`config.mk`:
```
export PLATFORM = ihp-sg13g2
export DESIGN_NAME = spatz_tcdm_bank_arbiter
export DESIGN_NICKNAME = d
export VERILOG_FILES = /design/src/rtl/spatz_tcdm_bank_arbiter.sv
export SDC_FILE = /design/constraint.sdc
export NUM_CORES = 1
export LEC_CHECK = 0
export BUFFER_PORTS_ARGS = -buffer_cell sg13g2_buf_2
export CORE_AREA = 20 20 181 184
export DETAILED_ROUTE_END_ITERATION = 10
export DIE_AREA = 0 0 201 204
export PLACE_DENSITY = 0.75
export RECOVER_POWER = 50
export SLEW_MARGIN = 20
export SYNTH_ARGS = -nofsm -noshare
export SYNTH_HDL_FRONTEND = slang
export SYNTH_SLANG_ARGS = --single-unit
```
`constraint.sdc`:
```
create_clock -name clk_i -period 2.52 [get_ports clk_i]
set_input_delay 0.378 -clock clk_i [delete_from_list [all_inputs] [get_ports clk_i]]
set_output_delay 0.378 -clock clk_i [all_outputs]
set_load 0.03 [all_outputs]
```
`src/rtl/spatz_tcdm_bank_arbiter.sv`:
```
`default_nettype none
// ============================================================================
// Module      : spatz_tcdm_bank_arbiter
// Description : Round-robin arbiter sharing one single-port TCDM SRAM bank
//               (1-cycle read latency) between NUM_REQ requesters. At most
//               one request is granted per cycle and driven straight to the
//               bank; the winner gets its response strobe one cycle later.
//               A saturating counter records cycles with two or more
//               simultaneous requests.
// Ports       : clk_i, rst_ni        clock, asynchronous active-low reset
//               req_*_i / req_ready_o per-requester request channel
//               rsp_valid_o           per-requester response strobe
//               rsp_rdata_o           shared read data
//               bank_*                SRAM macro interface
//               conflict_cnt_o        saturating conflict-cycle counter
// Revision    : 1.0 - initial release
// ============================================================================
module spatz_tcdm_bank_arbiter #(
    parameter int NUM_REQ    = 4,
    parameter int ADDR_WIDTH = 10,
    parameter int DATA_WIDTH = 64,
    parameter int BE_WIDTH   = 8,
    parameter int CNT_WIDTH  = 32
) (
    input  logic                           clk_i,
    input  logic                           rst_ni,
    input  logic [NUM_REQ-1:0]             req_valid_i,
    output logic [NUM_REQ-1:0]             req_ready_o,
    input  logic [NUM_REQ*ADDR_WIDTH-1:0]  req_addr_i,
    input  logic [NUM_REQ-1:0]             req_write_i,
    input  logic [NUM_REQ*DATA_WIDTH-1:0]  req_wdata_i,
    input  logic [NUM_REQ*BE_WIDTH-1:0]    req_be_i,
    output logic [NUM_REQ-1:0]             rsp_valid_o,
    output logic [DATA_WIDTH-1:0]          rsp_rdata_o,
    output logic                           bank_req_o,
    output logic                           bank_we_o,
    output logic [ADDR_WIDTH-1:0]          bank_addr_o,
    output logic [DATA_WIDTH-1:0]          bank_wdata_o,
    output logic [BE_WIDTH-1:0]            bank_be_o,
    input  logic [DATA_WIDTH-1:0]          bank_rdata_i,
    output logic [CNT_WIDTH-1:0]           conflict_cnt_o
);

    localparam int                    c_rr_width = $clog2(NUM_REQ);
    localparam logic [c_rr_width-1:0] c_last_idx = c_rr_width'(NUM_REQ - 1);

    // ------------------------------------------------------------------
    // State
    // ------------------------------------------------------------------
    logic [c_rr_width-1:0] r_rr;
    logic [NUM_REQ-1:0]    r_rsp_valid;
    logic                  r_rsp_write;
    logic [CNT_WIDTH-1:0]  r_conflict;

    // ------------------------------------------------------------------
    // Combinational signals
    // ------------------------------------------------------------------
    logic [NUM_REQ-1:0]    w_upper_mask;
    logic [NUM_REQ-1:0]    w_req_upper;
    logic [NUM_REQ-1:0]    w_pick;
    logic [NUM_REQ-1:0]    w_gnt_oh;
    logic [c_rr_width-1:0] w_gnt_idx;
    logic                  w_gnt_valid;
    logic [c_rr_width-1:0] w_rr_next;
    logic                  w_we;
    logic [ADDR_WIDTH-1:0] w_addr;
    logic [DATA_WIDTH-1:0] w_wdata;
    logic [BE_WIDTH-1:0]   w_be;
    logic                  w_multi;
    logic                  w_bank_en;

    // Round-robin scan starting at r_rr: prefer the lowest valid index at or
    // above the pointer; if there is none, wrap and take the lowest valid
    // index overall. This is equivalent to scanning r_rr, r_rr+1, ... modulo
    // NUM_REQ and works for non-power-of-two requester counts.
    always_comb begin
        w_upper_mask = '0;
        for (int i = 0; i < NUM_REQ; i++) begin
            w_upper_mask[i] = (c_rr_width'(i) >= r_rr);
        end
        w_req_upper = req_valid_i & w_upper_mask;
        w_pick      = (|w_req_upper) ? w_req_upper : req_valid_i;

        w_gnt_oh  = '0;
        w_gnt_idx = '0;
        // Descending loop: the lowest set bit is written last and wins.
        for (int i = NUM_REQ - 1; i >= 0; i--) begin
            if (w_pick[i]) begin
                w_gnt_oh    = '0;
                w_gnt_oh[i] = 1'b1;
                w_gnt_idx   = c_rr_width'(i);
            end
        end
        w_gnt_valid = |req_valid_i;
    end

    // Pointer moves one past the winner, wrapping at NUM_REQ.
    always_comb begin
        if (w_gnt_idx == c_last_idx) begin
            w_rr_next = '0;
        end else begin
            w_rr_next = w_gnt_idx + c_rr_width'(1);
        end
    end

    // Winner field mux (AND-OR over the one-hot grant; all zero if no grant).
    always_comb begin
        w_we    = 1'b0;
        w_addr  = '0;
        w_wdata = '0;
        w_be    = '0;
        for (int i = 0; i < NUM_REQ; i++) begin
            if (w_gnt_oh[i]) begin
                w_we    = req_write_i[i];
                w_addr  = req_addr_i[i*ADDR_WIDTH +: ADDR_WIDTH];
                w_wdata = req_wdata_i[i*DATA_WIDTH +: DATA_WIDTH];
                w_be    = req_be_i[i*BE_WIDTH +: BE_WIDTH];
            end
        end
    end

    // x & (x-1) clears the lowest set bit, so it is non-zero exactly when
    // two or more requesters are valid.
    assign w_multi = |(req_valid_i & (req_valid_i - NUM_REQ'(1)));

    // Combinational outputs are forced low while reset is held so that
    // every output reads 0 during reset, not only the registered ones.
    assign w_bank_en = rst_ni & w_gnt_valid;

    // ------------------------------------------------------------------
    // Outputs
    // ------------------------------------------------------------------
    assign req_ready_o  = w_gnt_oh & {NUM_REQ{rst_ni}};
    assign bank_req_o   = w_bank_en;
    assign bank_we_o    = w_bank_en & w_we;
    assign bank_addr_o  = w_bank_en ? w_addr  : '0;
    assign bank_wdata_o = w_bank_en ? w_wdata : '0;
    // Reads always fetch the full word.
    assign bank_be_o    = !w_bank_en ? '0 : (w_we ? w_be : '1);

    assign rsp_valid_o  = r_rsp_valid;
    // Read data is only passed through for a pending read response.
    assign rsp_rdata_o  = ((|r_rsp_valid) && !r_rsp_write) ? bank_rdata_i : '0;

    assign conflict_cnt_o = r_conflict;

    // ------------------------------------------------------------------
    // Sequential state
    // ------------------------------------------------------------------
    always_ff @(posedge clk_i or negedge rst_ni) begin
        if (!rst_ni) begin
            r_rr        <= '0;
            r_rsp_valid <= '0;
            r_rsp_write <= 1'b0;
        end else begin
            if (w_gnt_valid) begin
                r_rr <= w_rr_next;
            end
            r_rsp_valid <= w_gnt_oh;
            r_rsp_write <= w_gnt_valid & w_we;
        end
    end

    // Saturating conflict counter: never wraps back to zero.
    always_ff @(posedge clk_i or negedge rst_ni) begin
        if (!rst_ni) begin
            r_conflict <= '0;
        end else if (w_multi && (r_conflict != {CNT_WIDTH{1'b1}})) begin
            r_conflict <= r_conflict + CNT_WIDTH'(1);
        end
    end

endmodule
`default_nettype wire
```
Word level (Yosys, flattened, before mapping) --
Cells that the tools add are included.
Storage, ports and cells: register bits after elaboration 39, input port bits 402, output and inout bits 188, logic and storage cells 56
Operators by class: add/sub/neg operators 3, $lt $le $gt $ge 3, eq/ne operators 2, mux-type cells 31, bitwise logic cells 6, reduce and logical (&&, ||, !) cells 7
Operators with widths (number):
- $mux 64 | 6
- $mux 10 | 5
- $mux 8 | 6
- $add 32x1->32 const B | 1
- $ne 32x32->1 const B | 1
- $mux 4 | 5
- $reduce_or 4->1 | 4
- $and 4x4->4 | 3
- $mux 2 | 5
- $ge 1x2->1 const A | 2
- $mux 1 | 4
- $sub 4x1->4 const B | 1
- $and 1x1->1 | 3
- $add 2x1->2 const B | 1
- $eq 2x2->1 const B | 1
- $ge 2x2->1 const A | 1
- $logic_and 1x1->1 | 2
- $logic_not 1->1 | 1

Longest topological paths before layout --
Gate-level depths: netlist of run 1.
word-level depth 14, depth in mapped cells 10

Worst setup path after synthesis of run 1 --
No wires, ideal clock.
path kind input to output, start point in req_valid_i[2], end point out bank_wdata_o[15], data arrival time 1.395 ns, required time 2.142 ns, path slack 0.747 ns, stages on the path 10, buffers on the path 5, cells stage by stage buf_8 > a21o_1 > buf_4 > a221oi_1 > buf_2 > buf_8 > buf_8 > and2_1 > a221oi_1 > a21oi_1
On the way: longest elaborated chain between the ends 11, elaborated cells between the ends (all ways) 14
Ends and longest elaborated chain:
- from (decl) | RTL line 27 | input logic [NUM_REQ-1:0] req_valid_i,
- $and 4x4->4 | RTL line 81 | w_req_upper = req_valid_i & w_upper_mask;
- $reduce_or 4->1 | RTL line 82 | w_pick = (|w_req_upper) ? w_req_upper : req_valid_i;
- $mux 4 | RTL line 82
- $mux 4 (3 in series) | RTL line 88 | if (w_pick[i]) begin
- $mux 64 (4 in series) | RTL line 113 | if (w_gnt_oh[i]) begin
- $mux 64 * | RTL line 137 | assign bank_wdata_o = w_bank_en ? w_wdata : '0;
- to (decl) | RTL line 38 | output logic [DATA_WIDTH-1:0] bank_wdata_o,
Mark *: on every way between the ends. The rest lies on a longest branch, timed or not.

Worst setup path after layout of run 1 --
start point reg r_rr[1], end point out bank_wdata_o[14]
On the way: longest elaborated chain between the ends 12, elaborated cells between the ends (all ways) 15
Ends and longest elaborated chain:
- from (decl) | RTL line 50 | logic [c_rr_width-1:0] r_rr;
- from (signal assigned) | RTL line 157 | r_rr <= w_rr_next;
- $ge 1x2->1 or $ge 2x2->1 (tied branches) | RTL line 79 | w_upper_mask[i] = (c_rr_width'(i) >= r_rr);
- $and 4x4->4 * | RTL line 81
- $reduce_or 4->1 | RTL line 82
- $mux 4 * | RTL line 82
- $mux 4 (2 in series) | RTL line 88
- $mux 4 * | RTL line 88
- $mux 64 (3 in series) | RTL line 113
- $mux 64 * | RTL line 113
- $mux 64 * | RTL line 137
Marked as above.

==> flow_summary.html, run 1 <==
<table>
<tr><th>Metric</th><th>Value</th></tr>
<tr><th colspan="2">Run status</th></tr>
<tr><td>Status</td><td>complete, no violations</td></tr>
<tr><th colspan="2">Logic synthesis</th></tr>
<tr><td>Leading register cell type out of synthesis</td><td>sg13g2_dfrbpq_1</td></tr>
<tr><td>List of most frequent post-synthesis cells</td><td>sg13g2_and2_1 (146), sg13g2_nand2_1 (106), sg13g2_a21oi_1 (97)</td></tr>
<tr><td>Fraction of the yosys area taken by sequential cells</td><td>0.216</td></tr>
<tr><td>Most area-consuming cells after synthesis</td><td>sg13g2_dfrbpq_1 (22%), sg13g2_a221oi_1 (15%), sg13g2_and2_1 (15%)</td></tr>
<tr><td>Gate Count Post-Synth</td><td>705</td></tr>
<tr><td>Most used standard cell by instance count after synthesis</td><td>sg13g2_and2_1</td></tr>
<tr><td>Share of Yosys cell area claimed by the top area cell type</td><td>0.216</td></tr>
<tr><td>Net count after synthesis</td><td>1107</td></tr>
<tr><td>Synth area leader</td><td>sg13g2_dfrbpq_1</td></tr>
<tr><td>Combined area of all synthesized cells</td><td>8850 um2</td></tr>
<tr><td>Number of storage elements in the synthesis netlist</td><td>39</td></tr>
<tr><td>Distinct cells, synth</td><td>34</td></tr>
<tr><td>Average footprint of a synthesized cell</td><td>12.6 um2</td></tr>
<tr><td>YS warnings</td><td>1</td></tr>
<tr><th colspan="2">Clocking</th></tr>
<tr><td>Post-CTS setup repair buffer count</td><td>0</td></tr>
<tr><td>Number of clock sinks</td><td>39</td></tr>
<tr><td>TritonCTS clock tree</td><td>done</td></tr>
<tr><td>Clock tree root buffer cell</td><td>sg13g2_buf_8</td></tr>
<tr><td>Number of CTS-inserted buffers</td><td>9</td></tr>
<tr><td>PostCTS Resize Cnt</td><td>0</td></tr>
<tr><td>Maximum buffer depth of the clock tree</td><td>2</td></tr>
<tr><td>Clock network latency to the later pin of the worst-skew pair</td><td>170 ps</td></tr>
<tr><td>Clock transition at the registers of the reported paths</td><td>30 ps</td></tr>
<tr><td>CTS hold repair buffers</td><td>0</td></tr>
<tr><td>Number of levels in the clock H-tree</td><td>3</td></tr>
<tr><th colspan="2">Timing</th></tr>
<tr><td>Final setup TNS</td><td>0 ps</td></tr>
<tr><td>Final-report max-slew violation count</td><td>0</td></tr>
<tr><td>Setup repair after global routing missed its margin</td><td>false</td></tr>
<tr><td>Worst-margin pin slew</td><td>386 ps</td></tr>
<tr><td>Fin. Hold Viols</td><td>0</td></tr>
<tr><td>Tightest slew margin relative to the limit</td><td>0.846</td></tr>
<tr><td>Share of the clock period used by the worst path after layout</td><td>0.902</td></tr>
<tr><td>Final setup viols</td><td>0</td></tr>
<tr><td>Number of max-fanout violations in the final report</td><td>0</td></tr>
<tr><td>Minimum setup slack in the final design</td><td>248 ps</td></tr>
<tr><td>Clock period minus worst slack</td><td>2270 ps</td></tr>
<tr><td>FMAX</td><td>0.440 GHz</td></tr>
<tr><td>Setup skew after layout</td><td>3.99 ps</td></tr>
<tr><th colspan="2">Worst setup path</th></tr>
<tr><td>Maximum fanout encountered on the critical timing path</td><td>8</td></tr>
<tr><td>Data required time of the worst path</td><td>2140 ps</td></tr>
<tr><td>Slowest stage delay, CP</td><td>250 ps</td></tr>
<tr><td>Data arrival time of the critical path</td><td>1890 ps</td></tr>
<tr><td>Cell with the biggest individual delay on the critical path</td><td>sg13g2_dfrbpq_1</td></tr>
<tr><td>Critical path, cell by cell</td><td>buf_1 -&gt; nand2b_1 -&gt; a21o_1 -&gt; a21oi_2 -&gt; buf_8 -&gt; buf_1 -&gt; buf_1 -&gt; a221oi_1 -&gt; a21oi_1 -&gt; buf_2</td></tr>
<tr><td>Critical path class</td><td>reg2out</td></tr>
<tr><td>Crit path buffers/inverters</td><td>5</td></tr>
<tr><td>Cell occurring most often along the worst timing path</td><td>sg13g2_buf_1</td></tr>
<tr><td>Dominant delay contributor by cell family on the critical path</td><td>buffers and inverters</td></tr>
<tr><td>Sort of element at the end of the critical path</td><td>output port</td></tr>
<tr><td>Startpoint Class</td><td>register</td></tr>
<tr><td>Register-to-register setup slack</td><td>890 ps</td></tr>
<tr><th colspan="2">Floorplanning</th></tr>
<tr><td>Initial cell density of the core</td><td>0.347</td></tr>
<tr><td>Full die area</td><td>41000 um2</td></tr>
<tr><td>Site row count</td><td>42</td></tr>
<tr><td>Core Area</td><td>25500 um2</td></tr>
<tr><td>Chip Height</td><td>204 um</td></tr>
<tr><td>Die boundary width</td><td>201 um</td></tr>
<tr><td>Top Ports</td><td>590</td></tr>
<tr><td>Number of well-tap cells placed</td><td>0</td></tr>
<tr><th colspan="2">Global routing</th></tr>
<tr><td>Maximum number of pins on one net before global-route repair</td><td>9</td></tr>
<tr><td>First-pass GRT wire length</td><td>67.0 mm</td></tr>
<tr><td>Via count of the first global-routing pass</td><td>7713</td></tr>
<tr><td>Number of antenna violations at the first check in global routing</td><td>0</td></tr>
<tr><td>Overflow after GRT</td><td>0</td></tr>
<tr><td>GRT Total Usage</td><td>0.151</td></tr>
<tr><th colspan="2">Routing</th></tr>
<tr><td>Drc violations</td><td>0</td></tr>
<tr><td>Router iterations before antenna repair</td><td>5</td></tr>
<tr><td>Antenna viol nets, final</td><td>0</td></tr>
<tr><td>Routed wire length per instance</td><td>36.6 um</td></tr>
<tr><td>Detailed-route via count</td><td>7870</td></tr>
<tr><td>Metal3 wire length</td><td>23.8 mm</td></tr>
<tr><td>Routed vias/inst</td><td>5.87</td></tr>
<tr><td>Initial drt markers</td><td>547</td></tr>
<tr><td>Final Routed Wirelength</td><td>49.1 mm</td></tr>
<tr><td>Total routed wire length on the Metal2 layer</td><td>22.6 mm</td></tr>
<tr><td>Wire length on Metal4</td><td>2.68 mm</td></tr>
<tr><th colspan="2">Final layout</th></tr>
<tr><td>Antenna diode instance count</td><td>0</td></tr>
<tr><td>Number of nets in the layout</td><td>1744</td></tr>
<tr><td>Util after Layout</td><td>0.551</td></tr>
<tr><td>Fillers</td><td>1599</td></tr>
<tr><td>Sequential cell area</td><td>1910 um2</td></tr>
<tr><td>Area added between synthesis and finish</td><td>59.0%</td></tr>
<tr><td>Share of cells above drive strength 1</td><td>0.400</td></tr>
<tr><td>Multi-input gate area in the final layout</td><td>5780 um2</td></tr>
<tr><th colspan="2">Placed design</th></tr>
<tr><td>Total of buffers placed on input and output ports</td><td>589</td></tr>
<tr><td>GPL Wtd Cong</td><td>0.755</td></tr>
<tr><td>Minimum setup slack after placement</td><td>253 ps</td></tr>
<tr><td>Final HPWL DP</td><td>44.2 mm</td></tr>
<tr><th colspan="2">Job</th></tr>
<tr><td>Number of maximum-capacitance violations</td><td>0</td></tr>
<tr><th colspan="2">Power</th></tr>
<tr><td>Largest voltage drop on the vdd net</td><td>7.10 mV</td></tr>
<tr><td>P per Cell Area</td><td>315 nW/um2</td></tr>
<tr><td>Reported leakage power</td><td>791 nW</td></tr>
<tr><td>Sum of internal, switching and leakage power</td><td>4.44 mW</td></tr>
<tr><th colspan="2">Worst hold path</th></tr>
<tr><td>Worst min-delay path class</td><td>reg2reg</td></tr>
</table>
## placed cells by master, fill, tap and decap left out, drive strengths merged
master,netlist,final
xor2,14,14
nor3,12,12
dfrbpq,39,39
a21oi,99,99
and3,3,3
nor4,9,9
mux2,2,2
nor2b,3,3
buf,76,711
a221oi,92,92
or4,1,1
o21ai,5,5
nand3b,2,2
and2,146,146
xnor2,11,11
or2,3,3
nor2,17,17
and4,3,3
or3,1,1
nand2,108,108
nand3,11,11
a21o,12,12
nand2b,4,4
a22oi,4,4
nand4,8,8
inv,20,21
## layout make-up
type,count,share of cell area
clock inverter,1,0.000387
sequential,39,0.136
clock buffer,9,0.0151
timing repair buffer,702,0.430
inverter,20,0.00786
multi-input combinational,570,0.411
## registers in the layout, indices dropped and copies added (netlist names)
register,cells
r_rsp_write,1
conflict_cnt_o,32
rsp_valid_o,4
r_rr,2
## report_power, final
part           switching, mW  internal [mW]
sequential            0.0772          0.963
combinational           1.89           1.08
clock                  0.158          0.263
total                   2.13           2.31
## cells by family after synthesis
group | count (synthesis) | synth area share
simple gates | 331 | 0.328
flops | 39 | 0.216
mux | 2 | 0.00410
xor+xnor | 25 | 0.0410
buf+inv | 96 | 0.130
compound gates | 212 | 0.281
## per-stage QoR
step | hold WS [ps] | cell area [um2] | instances
global placement | 280 | 14000 | 1330
finish | 286 | 14100 | 1341
CTS | 286 | 14300 | 1341
detailed placement | 277 | 14000 | 1331
floorplan | 344 | 8850 | 705
global route | 297 | 14100 | 1341
## final timing paths
path	depth (start not counted)	endpoint	start
max reg2reg	6	conflict_cnt_o[15]	conflict_cnt_o[0]
max in group asynchronous	4	conflict_cnt_o[12]	rst_ni
max	10	bank_wdata_o[14]	r_rr[1]
min in group asynchronous	1	conflict_cnt_o[17]	rst_ni
min	1	conflict_cnt_o[21]	conflict_cnt_o[21]
min reg2reg	1	conflict_cnt_o[21]	conflict_cnt_o[21]
## layer usage
metal   GRT usage  share of wire
Metal2      0.338           0.46
Metal3      0.262           0.48
Metal4     0.0106          0.055
Metal5          0        0.00094
Note: power is estimated with default switching activity, not from simulation.
==> run 2: changes to the inputs <==
--- a/config.mk
+++ b/config.mk
@@ -6,10 +6,10 @@
 export NUM_CORES = 1
 export LEC_CHECK = 0
 export BUFFER_PORTS_ARGS = -buffer_cell sg13g2_buf_2
-export CORE_AREA = 20 20 181 184
+export CORE_MARGIN = 20
+export CORE_UTILIZATION = 35
 export DETAILED_ROUTE_END_ITERATION = 10
-export DIE_AREA = 0 0 201 204
-export PLACE_DENSITY = 0.75
+export PLACE_DENSITY = 0.79
 export RECOVER_POWER = 50
 export SLEW_MARGIN = 20
 export SYNTH_ARGS = -nofsm -noshare
==> constraint.sdc (replaced) <==
create_clock -name clk_i -period 2.05 [get_ports clk_i]
set_input_delay 0.3075 -clock clk_i [delete_from_list [all_inputs] [get_ports clk_i]]
set_output_delay 0.3075 -clock clk_i [all_outputs]
set_load 0.03 [all_outputs]
==> flow_summary.html, run 2 (synthesis gave the netlist of run 1 again) <==
<table>
<tr><th>Metric</th><th>Value</th></tr>
<tr><th colspan="2">Worst setup path</th></tr>
<tr><td>Register-to-Register Path Depth</td><td>6 (unchanged)</td></tr>
<tr><td>Cell with the biggest individual delay on the critical path</td><td>sg13g2_dfrbpq_1</td></tr>
<tr><td>Worst R2R Start</td><td>conflict_cnt_o[1]</td></tr>
<tr><td>Dominant delay contributor by cell family on the critical path</td><td>buffers and inverters</td></tr>
<tr><td>Critical register-to-register path endpoint</td><td>conflict_cnt_o[15]</td></tr>
<tr><td>Cell count along the critical path</td><td>9 (-1)</td></tr>
<tr><td>Data arrival time of the critical path</td><td>1610 ps (-280 ps)</td></tr>
<tr><td>Slowest stage delay, CP</td><td>250 ps (about the same)</td></tr>
<tr><td>Startpoint Class</td><td>register</td></tr>
<tr><td>Data required time of the worst path</td><td>1740 ps (-400 ps)</td></tr>
<tr><td>Critical path, cell by cell</td><td>inv_1 -&gt; a221oi_1 -&gt; buf_8 -&gt; buf_8 -&gt; buf_1 -&gt; and2_1 -&gt; a221oi_1 -&gt; a21oi_1 -&gt; buf_2</td></tr>
<tr><td>CP startpoint</td><td>r_rr[0]</td></tr>
<tr><td>Sort of element at the end of the critical path</td><td>output port</td></tr>
<tr><td>Crit path buffers/inverters</td><td>5 (unchanged)</td></tr>
<tr><td>Register-to-register setup slack</td><td>420 ps (-470 ps)</td></tr>
<tr><td>Critical path class</td><td>reg2out</td></tr>
<tr><td>Destination of the critical timing path</td><td>bank_wdata_o[55]</td></tr>
<tr><td>Maximum fanout encountered on the critical timing path</td><td>8 (unchanged)</td></tr>
<tr><th colspan="2">Routing</th></tr>
<tr><td>Metal3 wire length</td><td>23.2 mm (-2.4%)</td></tr>
<tr><td>Routed wire length per instance</td><td>35.9 um (-1.8%)</td></tr>
<tr><td>Wire length on Metal4</td><td>3.20 mm (+19%)</td></tr>
<tr><td>Router iterations before antenna repair</td><td>4 (-1)</td></tr>
<tr><td>Total routed wire length on the Metal2 layer</td><td>21.8 mm (-3.5%)</td></tr>
<tr><td>Drc violations</td><td>0 (unchanged)</td></tr>
<tr><td>Uppermost layer routed</td><td>Metal5</td></tr>
<tr><td>Final Routed Wirelength</td><td>48.4 mm (-1.3%)</td></tr>
<tr><td>Initial drt markers</td><td>543 (-0.73%)</td></tr>
<tr><td>Detailed-route via count</td><td>7867 (-0.038%)</td></tr>
<tr><td>Antenna viol nets, final</td><td>0 (unchanged)</td></tr>
<tr><td>Routed vias/inst</td><td>5.84 (-0.56%)</td></tr>
<tr><th colspan="2">Timing</th></tr>
<tr><td>Share of the clock period used by the worst path after layout</td><td>0.934</td></tr>
<tr><td>Setup repair after global routing missed its margin</td><td>false</td></tr>
<tr><td>Number of max-fanout violations in the final report</td><td>0 (unchanged)</td></tr>
<tr><td>Final-report max-slew violation count</td><td>0 (unchanged)</td></tr>
<tr><td>Clock period minus worst slack</td><td>1910 ps</td></tr>
<tr><td>Tightest slew margin relative to the limit</td><td>0.857 (+0.0109)</td></tr>
<tr><td>Worst-margin pin slew</td><td>359 ps (-27.4 ps)</td></tr>
<tr><td>Final setup viols</td><td>0 (unchanged)</td></tr>
<tr><td>Setup skew after layout</td><td>2.75 ps (-1.24 ps)</td></tr>
<tr><td>Final setup TNS</td><td>0 ps (unchanged)</td></tr>
<tr><td>Fin. Hold Viols</td><td>0 (unchanged)</td></tr>
<tr><td>FMAX</td><td>0.522 GHz</td></tr>
<tr><th colspan="2">Clocking</th></tr>
<tr><td>Maximum buffer depth of the clock tree</td><td>2 (unchanged)</td></tr>
<tr><td>Post-CTS setup repair buffer count</td><td>0 (unchanged)</td></tr>
<tr><td>Clock network latency to the later pin of the worst-skew pair</td><td>170 ps (about the same)</td></tr>
<tr><td>CTS hold repair buffers</td><td>0 (unchanged)</td></tr>
<tr><td>TritonCTS clock tree</td><td>done</td></tr>
<tr><td>Clock transition at the registers of the reported paths</td><td>30 ps (about the same)</td></tr>
<tr><td>Number of CTS-inserted buffers</td><td>9 (unchanged)</td></tr>
<tr><td>Clock tree root buffer cell</td><td>sg13g2_buf_8</td></tr>
<tr><td>Number of clock sinks</td><td>39 (unchanged)</td></tr>
<tr><td>Number of levels in the clock H-tree</td><td>3 (unchanged)</td></tr>
<tr><th colspan="2">Final layout</th></tr>
<tr><td>Share of cells above drive strength 1</td><td>0.417 (+0.0165)</td></tr>
<tr><td>Sequential cell area</td><td>1910 um2 (about the same)</td></tr>
<tr><td>Antenna diode instance count</td><td>0 (unchanged)</td></tr>
<tr><td>Number of flip-flops in the largest register</td><td>32 (unchanged)</td></tr>
<tr><td>Area of all placed cells without fillers</td><td>14400 um2 (+2.0%)</td></tr>
<tr><td>Most frequent standard cell in the layout excluding fill and tap cells</td><td>sg13g2_buf_2</td></tr>
<tr><td>Number of nets in the layout</td><td>1751 (+0.40%)</td></tr>
<tr><td>Top library cells by usage in the layout, fill and taps aside</td><td>sg13g2_buf_2 (528), sg13g2_buf_1 (166), sg13g2_and2_1 (146)</td></tr>
<tr><td>Fillers</td><td>1489 (-6.9%)</td></tr>
<tr><td>Area added between synthesis and finish</td><td>62.1%</td></tr>
<tr><td>Multi-input gate area in the final layout</td><td>5790 um2 (+0.19%)</td></tr>
<tr><th colspan="2">Floorplanning</th></tr>
<tr><td>Site row count</td><td>41 (-2.4%)</td></tr>
<tr><td>Full die area</td><td>39600 um2 (-3.4%)</td></tr>
<tr><td>Top Ports</td><td>590 (unchanged)</td></tr>
<tr><td>Number of well-tap cells placed</td><td>0 (unchanged)</td></tr>
<tr><td>Chip Height</td><td>199 um (-2.4%)</td></tr>
<tr><td>Die boundary width</td><td>199 um (-0.97%)</td></tr>
<tr><td>Initial cell density of the core</td><td>0.360 (+0.0128)</td></tr>
<tr><td>Core Area</td><td>24600 um2 (-3.5%)</td></tr>
<tr><th colspan="2">Power</th></tr>
<tr><td>Largest voltage drop on the vdd net</td><td>4.32 mV (-39%)</td></tr>
<tr><td>Reported leakage power</td><td>729 nW (-7.9%)</td></tr>
<tr><td>P per Cell Area</td><td>387 nW/um2 (+23%)</td></tr>
<tr><td>Sum of internal, switching and leakage power</td><td>5.55 mW (+25%)</td></tr>
<tr><th colspan="2">Run status</th></tr>
<tr><td>Status</td><td>complete, no violations</td></tr>
<tr><th colspan="2">Global routing</th></tr>
<tr><td>First-pass GRT wire length</td><td>65.6 mm (-2.1%)</td></tr>
<tr><td>Via count of the first global-routing pass</td><td>7551 (-2.1%)</td></tr>
<tr><td>Maximum number of pins on one net before global-route repair</td><td>9 (unchanged)</td></tr>
<tr><td>GRT Total Usage</td><td>0.154 (+0.00289)</td></tr>
<tr><td>Overflow after GRT</td><td>0 (unchanged)</td></tr>
<tr><td>Number of antenna violations at the first check in global routing</td><td>0 (unchanged)</td></tr>
<tr><th colspan="2">Job</th></tr>
<tr><td>Number of maximum-capacitance violations</td><td>0 (unchanged)</td></tr>
<tr><th colspan="2">Placed design</th></tr>
<tr><td>Total of buffers placed on input and output ports</td><td>589 (unchanged)</td></tr>
<tr><td>Dpl cell area</td><td>14300 um2 (+1.7%)</td></tr>
<tr><td>GPL Wtd Cong</td><td>0.767 (+1.5%)</td></tr>
<tr><td>Final HPWL DP</td><td>43.9 mm (-0.65%)</td></tr>
<tr><th colspan="2">Worst hold path</th></tr>
<tr><td>Worst min-delay path class</td><td>reg2reg</td></tr>
</table>
==> run 2: cell types whose count changed in the layout (fill, tap and decap cells not counted), moves of 2 or more <==
cell	change
sg13g2_buf_4	+2
sg13g2_buf_2	+10
sg13g2_buf_1	-16
sg13g2_buf_8	+11
==> run 2: through the flow <==
step           hold WS [ps]  cells  utilization  setup slack, ps
2_1_floorplan           344    705            -              418
3_3_place_gp            279   1338        0.580              187
3_5_place_dp            281   1338        0.580              161
4_1_cts                 294   1348        0.589             64.6
5_1_grt                 309   1348        0.583             1.09
6_report                290   1348        0.583              135
==> run 2: how the worst min path moves through the flow <==
stage	from	endpoint	slack (ps)	cells past startpoint
3_3_place_gp	conflict_cnt_o[22]	conflict_cnt_o[22]	280	1
6_report	conflict_cnt_o[26]	conflict_cnt_o[26]	290	1
2_1_floorplan	r_rr[0]	r_rr[0]	340	2
5_1_grt	conflict_cnt_o[22]	conflict_cnt_o[22]	310	1
4_1_cts	conflict_cnt_o[3]	conflict_cnt_o[3]	290	1
3_5_place_dp	conflict_cnt_o[3]	conflict_cnt_o[3]	280	1
==> run 2: layer usage <==
layer | up-vias | track usage
Metal2 | 3630 | 0.351
Metal3 | 391 | 0.266
Metal4 | 17 | 0.00700
Metal1 | 3829 | -
Metal5 | - | 0.00124
==> run 2: where the power goes <==
group          internal (mW)  total, mW  switching (mW)
registers               1.19       1.27          0.0873
logic                   1.45       3.77            2.32
clock network          0.323      0.514           0.190
total                   2.96       5.55            2.59
==> run 2: timing repair <==
action | 4_1_cts | 5_1_grt
endpoints found under the setup margin | 0 | 54
gates resized for setup | 0 | 3
endpoints found under the hold margin | 0 | 0
==> run 2: layout make-up <==
class,instances,share of cell area
multi-input combinational,570,0.403
inverter,20,0.00771
clock inverter,1,0.000379
sequential,39,0.133
clock buffer,9,0.0148
timing repair buffer,709,0.440
==> run 2: worst register-to-register path: stages, from the launching register on <==
cell and delay [ps]:
sg13g2_dfrbpq_1 230, sg13g2_nand4_1 350, sg13g2_nor4_2 230, sg13g2_nand2_1 170, sg13g2_buf_1 210, sg13g2_nor4_1 180, sg13g2_xor2_1 130
==> run 3: changes to the inputs <==
--- a/config.mk
+++ b/config.mk
@@ -9,7 +9,7 @@
 export CORE_MARGIN = 20
 export CORE_UTILIZATION = 35
 export DETAILED_ROUTE_END_ITERATION = 10
-export PLACE_DENSITY = 0.79
+export PLACE_DENSITY = 0.8
 export RECOVER_POWER = 50
 export SLEW_MARGIN = 20
 export SYNTH_ARGS = -nofsm -noshare
==> flow_summary.html, run 3 (synthesis gave the netlist of run 1 again) <==
<table>
<tr><th>Metric</th><th>Value</th></tr>
<tr><th colspan="2">Run status</th></tr>
<tr><td>Status</td><td>complete, no violations</td></tr>
<tr><th colspan="2">Clocking</th></tr>
<tr><td>Maximum buffer depth of the clock tree</td><td>2 (unchanged)</td></tr>
<tr><td>Number of clock sinks</td><td>39 (unchanged)</td></tr>
<tr><td>TritonCTS clock tree</td><td>done</td></tr>
<tr><td>Clock network latency to the later pin of the worst-skew pair</td><td>170 ps (about the same)</td></tr>
<tr><td>CTS hold repair buffers</td><td>0 (unchanged)</td></tr>
<tr><td>Clock transition at the registers of the reported paths</td><td>30 ps (about the same)</td></tr>
<tr><td>Number of levels in the clock H-tree</td><td>3 (unchanged)</td></tr>
<tr><td>Clock tree root buffer cell</td><td>sg13g2_buf_8</td></tr>
<tr><td>Number of CTS-inserted buffers</td><td>9 (unchanged)</td></tr>
<tr><th colspan="2">Global routing</th></tr>
<tr><td>Number of antenna violations at the first check in global routing</td><td>0 (unchanged)</td></tr>
<tr><td>Maximum number of pins on one net before global-route repair</td><td>9 (unchanged)</td></tr>
<tr><td>First-pass GRT wire length</td><td>65.4 mm (-0.30%)</td></tr>
<tr><td>GRT Total Usage</td><td>0.153 (-0.000817)</td></tr>
<tr><td>Overflow after GRT</td><td>0 (unchanged)</td></tr>
<tr><td>Via count of the first global-routing pass</td><td>7634 (+1.1%)</td></tr>
<tr><th colspan="2">Worst hold path</th></tr>
<tr><td>Worst min-delay path class</td><td>reg2reg</td></tr>
<tr><th colspan="2">Placed design</th></tr>
<tr><td>Total of buffers placed on input and output ports</td><td>589 (unchanged)</td></tr>
<tr><td>Final HPWL DP</td><td>43.6 mm (-0.65%)</td></tr>
<tr><td>GPL Wtd Cong</td><td>0.790 (+3.1%)</td></tr>
<tr><th colspan="2">Worst setup path</th></tr>
<tr><td>CP startpoint</td><td>req_valid_i[0]</td></tr>
<tr><td>Worst R2R Start</td><td>conflict_cnt_o[0]</td></tr>
<tr><td>Slowest stage delay, CP</td><td>170 ps (-80 ps)</td></tr>
<tr><td>Crit path buffers/inverters</td><td>5 (unchanged)</td></tr>
<tr><td>Destination of the critical timing path</td><td>bank_wdata_o[47]</td></tr>
<tr><td>Data arrival time of the critical path</td><td>1640 ps (+30 ps)</td></tr>
<tr><td>Startpoint Class</td><td>input pin</td></tr>
<tr><td>Register-to-register setup slack</td><td>400 ps (-20 ps)</td></tr>
<tr><td>Dominant delay contributor by cell family on the critical path</td><td>buffers and inverters</td></tr>
<tr><td>Maximum fanout encountered on the critical timing path</td><td>8 (unchanged)</td></tr>
<tr><td>Critical path, cell by cell</td><td>buf_2 -&gt; or2_1 -&gt; a221oi_1 -&gt; buf_4 -&gt; buf_4 -&gt; buf_1 -&gt; and2_1 -&gt; a221oi_1 -&gt; a21oi_1 -&gt; buf_2</td></tr>
<tr><td>Sort of element at the end of the critical path</td><td>output port</td></tr>
<tr><td>Critical path class</td><td>in2out</td></tr>
<tr><td>Critical register-to-register path endpoint</td><td>conflict_cnt_o[21]</td></tr>
<tr><td>Cell count along the critical path</td><td>10 (+1)</td></tr>
<tr><td>Cell with the biggest individual delay on the critical path</td><td>sg13g2_a221oi_1</td></tr>
<tr><td>Register-to-Register Path Depth</td><td>6 (unchanged)</td></tr>
<tr><td>Data required time of the worst path</td><td>1740 ps (about the same)</td></tr>
<tr><th colspan="2">Final layout</th></tr>
<tr><td>Share of cells above drive strength 1</td><td>0.413 (-0.00419)</td></tr>
<tr><td>Most frequent standard cell in the layout excluding fill and tap cells</td><td>sg13g2_buf_2</td></tr>
<tr><td>Number of nets in the layout</td><td>1755 (+0.23%)</td></tr>
<tr><td>Number of flip-flops in the largest register</td><td>32 (unchanged)</td></tr>
<tr><td>Area added between synthesis and finish</td><td>63.5%</td></tr>
<tr><td>Sequential cell area</td><td>1910 um2 (about the same)</td></tr>
<tr><td>Multi-input gate area in the final layout</td><td>5790 um2 (about the same)</td></tr>
<tr><td>Antenna diode instance count</td><td>0 (unchanged)</td></tr>
<tr><td>Fillers</td><td>1478 (-0.74%)</td></tr>
<tr><td>Top library cells by usage in the layout, fill and taps aside</td><td>sg13g2_buf_2 (512), sg13g2_buf_1 (175), sg13g2_and2_1 (146)</td></tr>
<tr><th colspan="2">Timing</th></tr>
<tr><td>Worst-margin pin slew</td><td>384 ps (+25.3 ps)</td></tr>
<tr><td>Final-report max-slew violation count</td><td>0 (unchanged)</td></tr>
<tr><td>Setup repair after global routing missed its margin</td><td>false</td></tr>
<tr><td>Clock period minus worst slack</td><td>1940 ps (+28.8 ps)</td></tr>
<tr><td>Final setup TNS</td><td>0 ps (unchanged)</td></tr>
<tr><td>FMAX</td><td>0.515 GHz (-1.5%)</td></tr>
<tr><td>Tightest slew margin relative to the limit</td><td>0.847 (-0.0101)</td></tr>
<tr><td>Fin. Hold Viols</td><td>0 (unchanged)</td></tr>
<tr><td>Final setup viols</td><td>0 (unchanged)</td></tr>
<tr><td>Number of max-fanout violations in the final report</td><td>0 (unchanged)</td></tr>
<tr><td>Share of the clock period used by the worst path after layout</td><td>0.948 (+0.0141)</td></tr>
<tr><td>Worst hold slack</td><td>290 ps (+0.218 ps)</td></tr>
<tr><td>Setup skew after layout</td><td>2.81 ps (+0.0529 ps)</td></tr>
<tr><th colspan="2">Power</th></tr>
<tr><td>Proportion of power drawn by combinational gates</td><td>0.682 (+0.004)</td></tr>
<tr><td>Part of the power in the clock network</td><td>0.092 (about the same)</td></tr>
<tr><td>P per Cell Area</td><td>389 nW/um2 (+0.55%)</td></tr>
<tr><td>Reported leakage power</td><td>723 nW (-0.78%)</td></tr>
<tr><td>Largest voltage drop on the vdd net</td><td>6.92 mV (+60%)</td></tr>
<tr><td>Switching power total</td><td>2.63 mW (+1.4%)</td></tr>
<tr><td>Internal power consumption</td><td>3.00 mW (+1.5%)</td></tr>
<tr><td>Share of total power consumed by net switching</td><td>0.467 (about the same)</td></tr>
<tr><td>Flop pwr share</td><td>0.227 (-0.002)</td></tr>
<tr><th colspan="2">Routing</th></tr>
<tr><td>Metal3 wire length</td><td>23.4 mm (+0.62%)</td></tr>
<tr><td>Drc violations</td><td>0 (unchanged)</td></tr>
<tr><td>Wire length on Metal4</td><td>3.11 mm (-2.8%)</td></tr>
<tr><td>Initial drt markers</td><td>651 (+20%)</td></tr>
<tr><td>Detailed-route via count</td><td>7957 (+1.1%)</td></tr>
<tr><td>Routed wire length per instance</td><td>35.8 um (-0.29%)</td></tr>
<tr><td>Total routed wire length on the Metal2 layer</td><td>22.0 mm (+0.86%)</td></tr>
<tr><td>Antenna viol nets, final</td><td>0 (unchanged)</td></tr>
<tr><td>Final Routed Wirelength</td><td>48.4 mm (about the same)</td></tr>
<tr><td>Router iterations before antenna repair</td><td>4 (unchanged)</td></tr>
<tr><td>Routed vias/inst</td><td>5.89 (+0.84%)</td></tr>
<tr><th colspan="2">Floorplanning</th></tr>
<tr><td>Number of well-tap cells placed</td><td>0 (unchanged)</td></tr>
<tr><td>Top Ports</td><td>590 (unchanged)</td></tr>
<tr><td>Die boundary width</td><td>199 um (unchanged)</td></tr>
<tr><td>Chip Height</td><td>199 um (unchanged)</td></tr>
<tr><td>Core Area</td><td>24600 um2 (unchanged)</td></tr>
<tr><td>Site row count</td><td>41 (unchanged)</td></tr>
<tr><td>Initial cell density of the core</td><td>0.360 (unchanged)</td></tr>
<tr><td>Full die area</td><td>39600 um2 (unchanged)</td></tr>
<tr><th colspan="2">Job</th></tr>
<tr><td>Number of maximum-capacitance violations</td><td>0 (unchanged)</td></tr>
</table>
[run 3: changes by cell type in the layout (fill, tap and decap cells not counted), moves of 5 or more]
cell | before | now
sg13g2_buf_2 | 528 | 512
sg13g2_buf_1 | 166 | 175
sg13g2_buf_4 | 3 | 9
sg13g2_buf_8 | 21 | 26
[run 3: worst min path at each step]
stage / from / to / slack (ps) / depth (start not counted)
6_report: conflict_cnt_o[26] / conflict_cnt_o[26] / 290 / 1
5_1_grt: conflict_cnt_o[26] / conflict_cnt_o[26] / 310 / 1
4_1_cts: conflict_cnt_o[21] / conflict_cnt_o[21] / 290 / 1
3_5_place_dp: conflict_cnt_o[21] / conflict_cnt_o[21] / 280 / 1
3_3_place_gp: conflict_cnt_o[21] / conflict_cnt_o[21] / 280 / 1
2_1_floorplan: r_rr[0] / r_rr[0] / 340 / 2
[run 3: through the flow]
step / cells / setup WS (ps) / total power, mW / cell area [um2] / util
2_1_floorplan: 705 / 418 / 3.68 / 8850 / -
3_3_place_gp: 1341 / 202 / 5.12 / 14400 / 0.585
3_5_place_dp: 1341 / 115 / 5.17 / 14400 / 0.585
4_1_cts: 1351 / 92.8 / 5.70 / 14600 / 0.593
5_1_grt: 1352 / 23.7 / 5.94 / 14500 / 0.588
6_report: 1352 / 107 / 5.63 / 14500 / 0.588
[run 3: worst reg2reg max path, delay by kind of cell, from the launching register on]
family                    cells  stage delay [ps]
and+or+nand+nor               4              960
DFF                           1              240
buffers and inverters         1              190
xor gates and xnor gates      1              140
[run 3: area by class of cell]
class,instances,area share
Clock buffer,9,0.0147
Clock inverter,1,0.000376
Inverter,20,0.00764
Multi-Input combinational cell,570,0.400
Sequential cell,39,0.132
Timing Repair Buffer,713,0.445
[run 3: routing by layer]
| metal | global-route usage | vias up | part of all wire |
|---|---|---|---|
| Metal1 | - | 3840 | - |
| Metal3 | 0.263 | 401 | 0.48 |
| Metal5 | 0 | - | 0.00054 |
| Metal4 | 0.00971 | 4 | 0.064 |
| Metal2 | 0.350 | 3712 | 0.45 |
[run 3: power by group through the flow]
stage	combinational, mW	sequential, mW	clock (mW)
3_3_place_gp	3.84	1.28	0
2_1_floorplan	2.34	1.34	0
3_5_place_dp	3.89	1.28	0
5_1_grt	4.09	1.29	0.555
4_1_cts	3.90	1.28	0.522
6_report	3.84	1.28	0.516
[run 3: what timing repair did]
action | CTS | global route
gates resized for setup | 0 | 2
setup endpoints to repair | 0 | 29
setup buffers | 0 | 1
